--- src/rtl/clock_enable_manager.sv ---
// Multi-channel reset sequencer and clock-enable divider on a single board clock.
// Channels leave reset in index order, then each strobes clk_en once per divisor period.
module clock_enable_manager #(
   parameter int NUM_CHANNELS      = 2,
   parameter int DIV_WIDTH         = 8,
   parameter int RESET_HOLD_CYCLES = 16,
   parameter int STAGGER_CYCLES    = 4
) (
   input  logic                              clk_ext,
   input  logic                              reset,
   input  logic [NUM_CHANNELS*DIV_WIDTH-1:0] div,
   input  logic                              resync,
   output logic [NUM_CHANNELS-1:0]           clk_en,
   output logic [NUM_CHANNELS-1:0]           rstn_out,
   output logic                              ready
);

   localparam int HOLD_W = (RESET_HOLD_CYCLES > 1) ? $clog2(RESET_HOLD_CYCLES) : 1;
   localparam int STG_W  = (STAGGER_CYCLES > 1) ? $clog2(STAGGER_CYCLES) : 1;
   localparam int IDX_W  = (NUM_CHANNELS > 1) ? $clog2(NUM_CHANNELS) : 1;

   localparam logic [HOLD_W-1:0]    HOLD_LAST = HOLD_W'(RESET_HOLD_CYCLES - 1);
   localparam logic [STG_W-1:0]     STG_LAST  = STG_W'(STAGGER_CYCLES - 1);
   localparam logic [IDX_W-1:0]     LAST_IDX  = IDX_W'(NUM_CHANNELS - 1);
   localparam logic [DIV_WIDTH-1:0] DIV_ONE   = DIV_WIDTH'(1);

   typedef enum logic [1:0] {
      ST_HOLD,
      ST_STAGGER,
      ST_RUN
   } state_t;

   state_t                    state_q, state_d;
   logic [HOLD_W-1:0]         hold_cnt_q, hold_cnt_d;
   logic [STG_W-1:0]          stg_cnt_q, stg_cnt_d;
   logic [IDX_W-1:0]          idx_q, idx_d;
   logic [NUM_CHANNELS-1:0]   rstn_q, rstn_d;
   logic                      ready_q, ready_d;

   logic [DIV_WIDTH-1:0]      cnt_q   [NUM_CHANNELS];
   logic [DIV_WIDTH-1:0]      cnt_d   [NUM_CHANNELS];
   logic [DIV_WIDTH-1:0]      div_l_q [NUM_CHANNELS];
   logic [DIV_WIDTH-1:0]      div_l_d [NUM_CHANNELS];
   logic [DIV_WIDTH-1:0]      div_eff [NUM_CHANNELS];
   logic                      resync_act;

   // Release sequencer: HOLD counts out the hold window, STAGGER walks idx_q over the channels.
   always_comb begin
      // NOTE: every _d gets a default up front so no branch can infer a latch.
      state_d    = state_q;
      hold_cnt_d = hold_cnt_q;
      stg_cnt_d  = stg_cnt_q;
      idx_d      = idx_q;
      rstn_d     = rstn_q;
      ready_d    = ready_q;
      case (state_q)
         ST_HOLD: begin
            if (hold_cnt_q == HOLD_LAST) begin
               rstn_d[0] = 1'b1;
               if (NUM_CHANNELS == 1) begin
                  state_d = ST_RUN;
                  ready_d = 1'b1;
               end else begin
                  state_d   = ST_STAGGER;
                  idx_d     = IDX_W'(1);
                  stg_cnt_d = '0;
               end
            end else begin
               hold_cnt_d = hold_cnt_q + HOLD_W'(1);
            end
         end
         ST_STAGGER: begin
            if (stg_cnt_q == STG_LAST) begin
               rstn_d[idx_q] = 1'b1;
               stg_cnt_d     = '0;
               if (idx_q == LAST_IDX) begin
                  state_d = ST_RUN;
                  ready_d = 1'b1;
               end else begin
                  idx_d = idx_q + IDX_W'(1);
               end
            end else begin
               stg_cnt_d = stg_cnt_q + STG_W'(1);
            end
         end
         default: state_d = state_q;
      endcase
   end

   always_comb begin
      for (int i = 0; i < NUM_CHANNELS; i++) begin
         div_eff[i] = (div[i*DIV_WIDTH +: DIV_WIDTH] == '0) ? DIV_ONE
                                                           : div[i*DIV_WIDTH +: DIV_WIDTH];
      end
   end

   always_comb begin
      for (int i = 0; i < NUM_CHANNELS; i++) begin
         clk_en[i] = rstn_q[i] && (cnt_q[i] == div_l_q[i] - DIV_ONE);
      end
   end

   // Resync is only honoured once every channel is out of reset.
   assign resync_act = ready_q && resync;

   always_comb begin
      for (int i = 0; i < NUM_CHANNELS; i++) begin
         if (!rstn_q[i] || resync_act || clk_en[i]) begin
            cnt_d[i]   = '0;
            div_l_d[i] = div_eff[i];
         end else begin
            cnt_d[i]   = cnt_q[i] + DIV_ONE;
            div_l_d[i] = div_l_q[i];
         end
      end
   end

   // NOTE: sequential state uses non-blocking assignments only.
   always_ff @(posedge clk_ext) begin
      if (reset) begin
         state_q    <= ST_HOLD;
         hold_cnt_q <= '0;
         stg_cnt_q  <= '0;
         idx_q      <= '0;
         rstn_q     <= '0;
         ready_q    <= 1'b0;
         // NOTE: these per-channel arrays are plain flops, not RAM, so resetting them is fine.
         for (int i = 0; i < NUM_CHANNELS; i++) begin
            cnt_q[i]   <= '0;
            div_l_q[i] <= DIV_ONE;
         end
      end else begin
         state_q    <= state_d;
         hold_cnt_q <= hold_cnt_d;
         stg_cnt_q  <= stg_cnt_d;
         idx_q      <= idx_d;
         rstn_q     <= rstn_d;
         ready_q    <= ready_d;
         for (int i = 0; i < NUM_CHANNELS; i++) begin
            cnt_q[i]   <= cnt_d[i];
            div_l_q[i] <= div_l_d[i];
         end
      end
   end

   assign rstn_out = rstn_q;
   assign ready    = ready_q;

endmodule
--- config.mk ---
export PLATFORM = ihp-sg13g2
export DESIGN_NAME = clock_enable_manager
export DESIGN_NICKNAME = d
export VERILOG_FILES = /design/src/rtl/clock_enable_manager.sv
export SDC_FILE = /design/constraint.sdc
export NUM_CORES = 1
export LEC_CHECK = 0
export BUFFER_PORTS_ARGS = -buffer_cell sg13g2_buf_2
export CORE_ASPECT_RATIO = 0.9
export CORE_MARGIN = 18
export CORE_UTILIZATION = 30
export CTS_CLUSTER_SIZE = 7
export DETAILED_ROUTE_END_ITERATION = 7
export GPL_TIMING_DRIVEN = 0
export SYNTH_ARGS = -nofsm -noshare
export SYNTH_HDL_FRONTEND = slang
export SYNTH_SLANG_ARGS = --single-unit
--- constraint.sdc ---
create_clock -name clk_ext -period 2 [get_ports clk_ext]
set_clock_uncertainty 0.1 [all_clocks]
set_input_delay 0.1 -clock clk_ext [delete_from_list [all_inputs] [get_ports clk_ext]]
set_output_delay 0.1 -clock clk_ext [all_outputs]
set_load 0.01 [all_outputs]
==> flow_summary.yaml <==
placement:
  place_ws_ps: 389
  post-place-cells: 331
  place.gp.congestion: 0.524
  dp_hpwl_um: 5620
  portBuffers: 22
routing:
  drt-total-wl_um: 7150
  drt-pass1-iter-count: 4
  drc_errors: 0
  drt_iter0_drc: 128
  vias: 1805
  wl_per_cell_um: 20.8
  vias_per_cell: 5.25
  ant_nets: 0
final_layout:
  final-instance-count-excl-fill: 344
  diodes: 0
  utilization_pct: 35.6
  syn_to_final_growth_pct: 15.6
  fillers: 944
  multi_input_area_um2: 2200
  layout-drive-gt1-share_pct: 11.6
  regArea_um2: 2160
  nets: 361
setup_path:
  required_ps: 2020
  cp-start-kind: "flip-flop"
  crit_buf_inv: 0
  crit_arrival_ps: 1630
  critPathMaxStageDelay_ps: 250
  crit_path_max_fanout: 8
  crit_chain: "or4_1, nor3_1, mux2_1, nor4_2, nor2_2, mux2_1"
  critPathSlowestCell: "or4_1"
  criticalPathCategory: "reg2reg"
  cp_top_family: "simple AND/OR/NAND/NOR gates"
  cp_common_cell: "mux2_1"
  end_kind: "flip-flop"
pwr:
  power_leakage_nw: 601
  p_per_area_nw_per_um2: 327
  report.power.total_w: 0.00170
  irDropWorstVdd_mv: 5.46
synth:
  synth.cell_area_um2: 4480
  synthSimpleGateAreaFrac_pct: 28.2
  ys_seq_area_share_pct: 48.1
  synthXorXnorAreaFrac_pct: 7.78
  synth_cell_type_count: 29
  synth_mux_area_share_pct: 9.72
  syn_avg_cell_area_um2: 17.2
  yosysWarnings: 1
  yosys_register_bits: 44
  synth_comb_area_leader: "simple AND/OR/NAND/NOR gates"
  syn_inst: 261
  synth_compound_area_share_pct: 3.36
cts:
  cts_buffer_depth: 2
  cts_tree: "done"
  clk_latency_ps: 230
  root_buffer: "buf_4"
  ctsHoldBuffers: 0
  clock_sinks: 44
  cts_resized: 0
  htree_levels: 3
  postCtsSetupBuffers: 0
  numCtsBuffers: 9
  cts.clk_slew.worst_paths_ps: 50
sta:
  drv_fanout: 0
  slew_viol_final: 0
  finalCritPeriodShare_pct: 80.9
  setup_tns_ps: 0
  rsz0062_at_grt: "no"
  tightest_slew_ps: 253
  fmax_mhz: 618
  hold_viol: 0
  maxSlewHeadroom_pct: 89.9
  period_minus_slack_ps: 1620
  setup_viol: 0
  worst_slack_ps: 383
global_routing:
  track_usage_pct: 4.18
  grt_pass1_vias: 1957
  gr-total-overflow: 0
  antenna_found_initial: 0
  grt_pass1_wl_um: 11900
  grt_start_max_net_pins: 9
floorplanning:
  pin_count: 24
  start_util_pct: 30.8
  tapCellCount: 0
  die_w_um: 165
  die_y_um: 152
  row_count: 30
  core_area_um2: 14500
  die_area_um2: 25000
run_status:
  run_status: "complete, no violations"
worst_hold_path:
  worstHoldPathType: "in2reg"
run:
  maxCapViolCount: 0
[final timing paths]
| check | from | to | slack (ps) | cells after the start |
|---|---|---|---|---|
| setup reg to reg | div_l_q[0][0] | div_l_q[0][3] | 380 | 6 |
| hold / removal | div[6] | div_l_q[0][6] | 30 | 3 |
| setup / recovery | div_l_q[0][0] | div_l_q[0][3] | 380 | 6 |
| hold reg to reg | stg_cnt_q[1] | stg_cnt_q[1] | 220 | 2 |
[synth_stat cells]
cell	number	share of area (%)
mux2_1	24	9.7
nor2_2	1	0.24
a221oi_1	2	0.65
or2_1	1	0.20
or4_1	3	0.97
buf_8	1	0.53
nand3_1	7	1.4
xnor2_1	11	3.6
nor2_1	37	6.0
or2_2	1	0.24
a21o_1	1	0.28
buf_1	6	0.97
nor4_1	4	0.97
nor3_1	10	2.0
nand4_1	2	0.49
xor2_1	13	4.2
nor2b_1	41	8.3
and3_1	2	0.57
nand3b_1	2	0.57
dfrbpq_1	44	48
nor4_2	5	2.4
inv_1	8	0.97
a21oi_1	11	2.2
nand2b_1	6	1.2
nand2_1	12	1.9
o21ai_1	1	0.20
tiehi	1	0.16
buf_2	1	0.20
and2_1	3	0.61
[routing by layer]
layer	global-route usage [%]	routed length, um	vias up
Metal4	0	121	0
Metal2	10.7	4080	759
Metal3	6.43	2940	19
Metal5	0	0	-
Metal1	-	-	1027
[worst register-to-register path, stage delays in order, from the launching register on]
cell and delay [ps]:
dfrbpq_1 230, or4_1 250, nor3_1 120, mux2_1 200
nor4_2 240, nor2_2 200, mux2_1 170
[cell families (layout without fill, tap and decap cells)]
logic type             Yosys count  count (layout)
buffers and inverters           16              56
multiplexers                    24              24
flip-flops                      44              44
AO/OA/AOI/OAI                   15              15
other                            1              44
XOR/XNOR                        24              24
AND/OR/NAND/NOR                137             137
[layout make-up]
cell class	count	area share [%]
repair buffers	27	4.55
clock inverters	4	0.420
plain buffers	8	1.47
multi-input cells	200	42.4
clock buffers	9	2.52
tie cells	44	6.16
inverters	8	0.841
flip-flops and latches	44	41.6
[registers in the layout (all words and copies together), names as in the netlist]
register    count
stg_cnt_q       2
idx_q           1
div_l_q        16
hold_cnt_q      4
state_q         2
rstn_out        2
ready           1
cnt_q          16
[stage by stage]
step	hold WS, ps	cell area [um2]
3_3_place_gp	200	4990
5_1_grt	11.0	5180
4_1_cts	19.6	5180
2_1_floorplan	182	4790
6_report	31.6	5180
3_5_place_dp	204	5030
[layout by cell type (no fill, tap or decap), types with 12 or more instances in the layout]
| cell | synthesis | final |
|---|---|---|
| buf_2 | 1 | 23 |
| dfrbpq_1 | 44 | 44 |
| inv_1 | 8 | 12 |
| mux2_1 | 24 | 24 |
| nand2_1 | 12 | 12 |
| nor2_1 | 37 | 37 |
| nor2b_1 | 41 | 41 |
| tiehi | 1 | 44 |
| xor2_1 | 13 | 13 |
[report_power, final]
part	total (W)	switching, W	internal (W)
Combinational	0.000101	0.0000469	0.0000542
Sequential	0.00122	0.0000144	0.00120
Clock	0.000377	0.000205	0.000171
(Power assumes the default switching activity.)
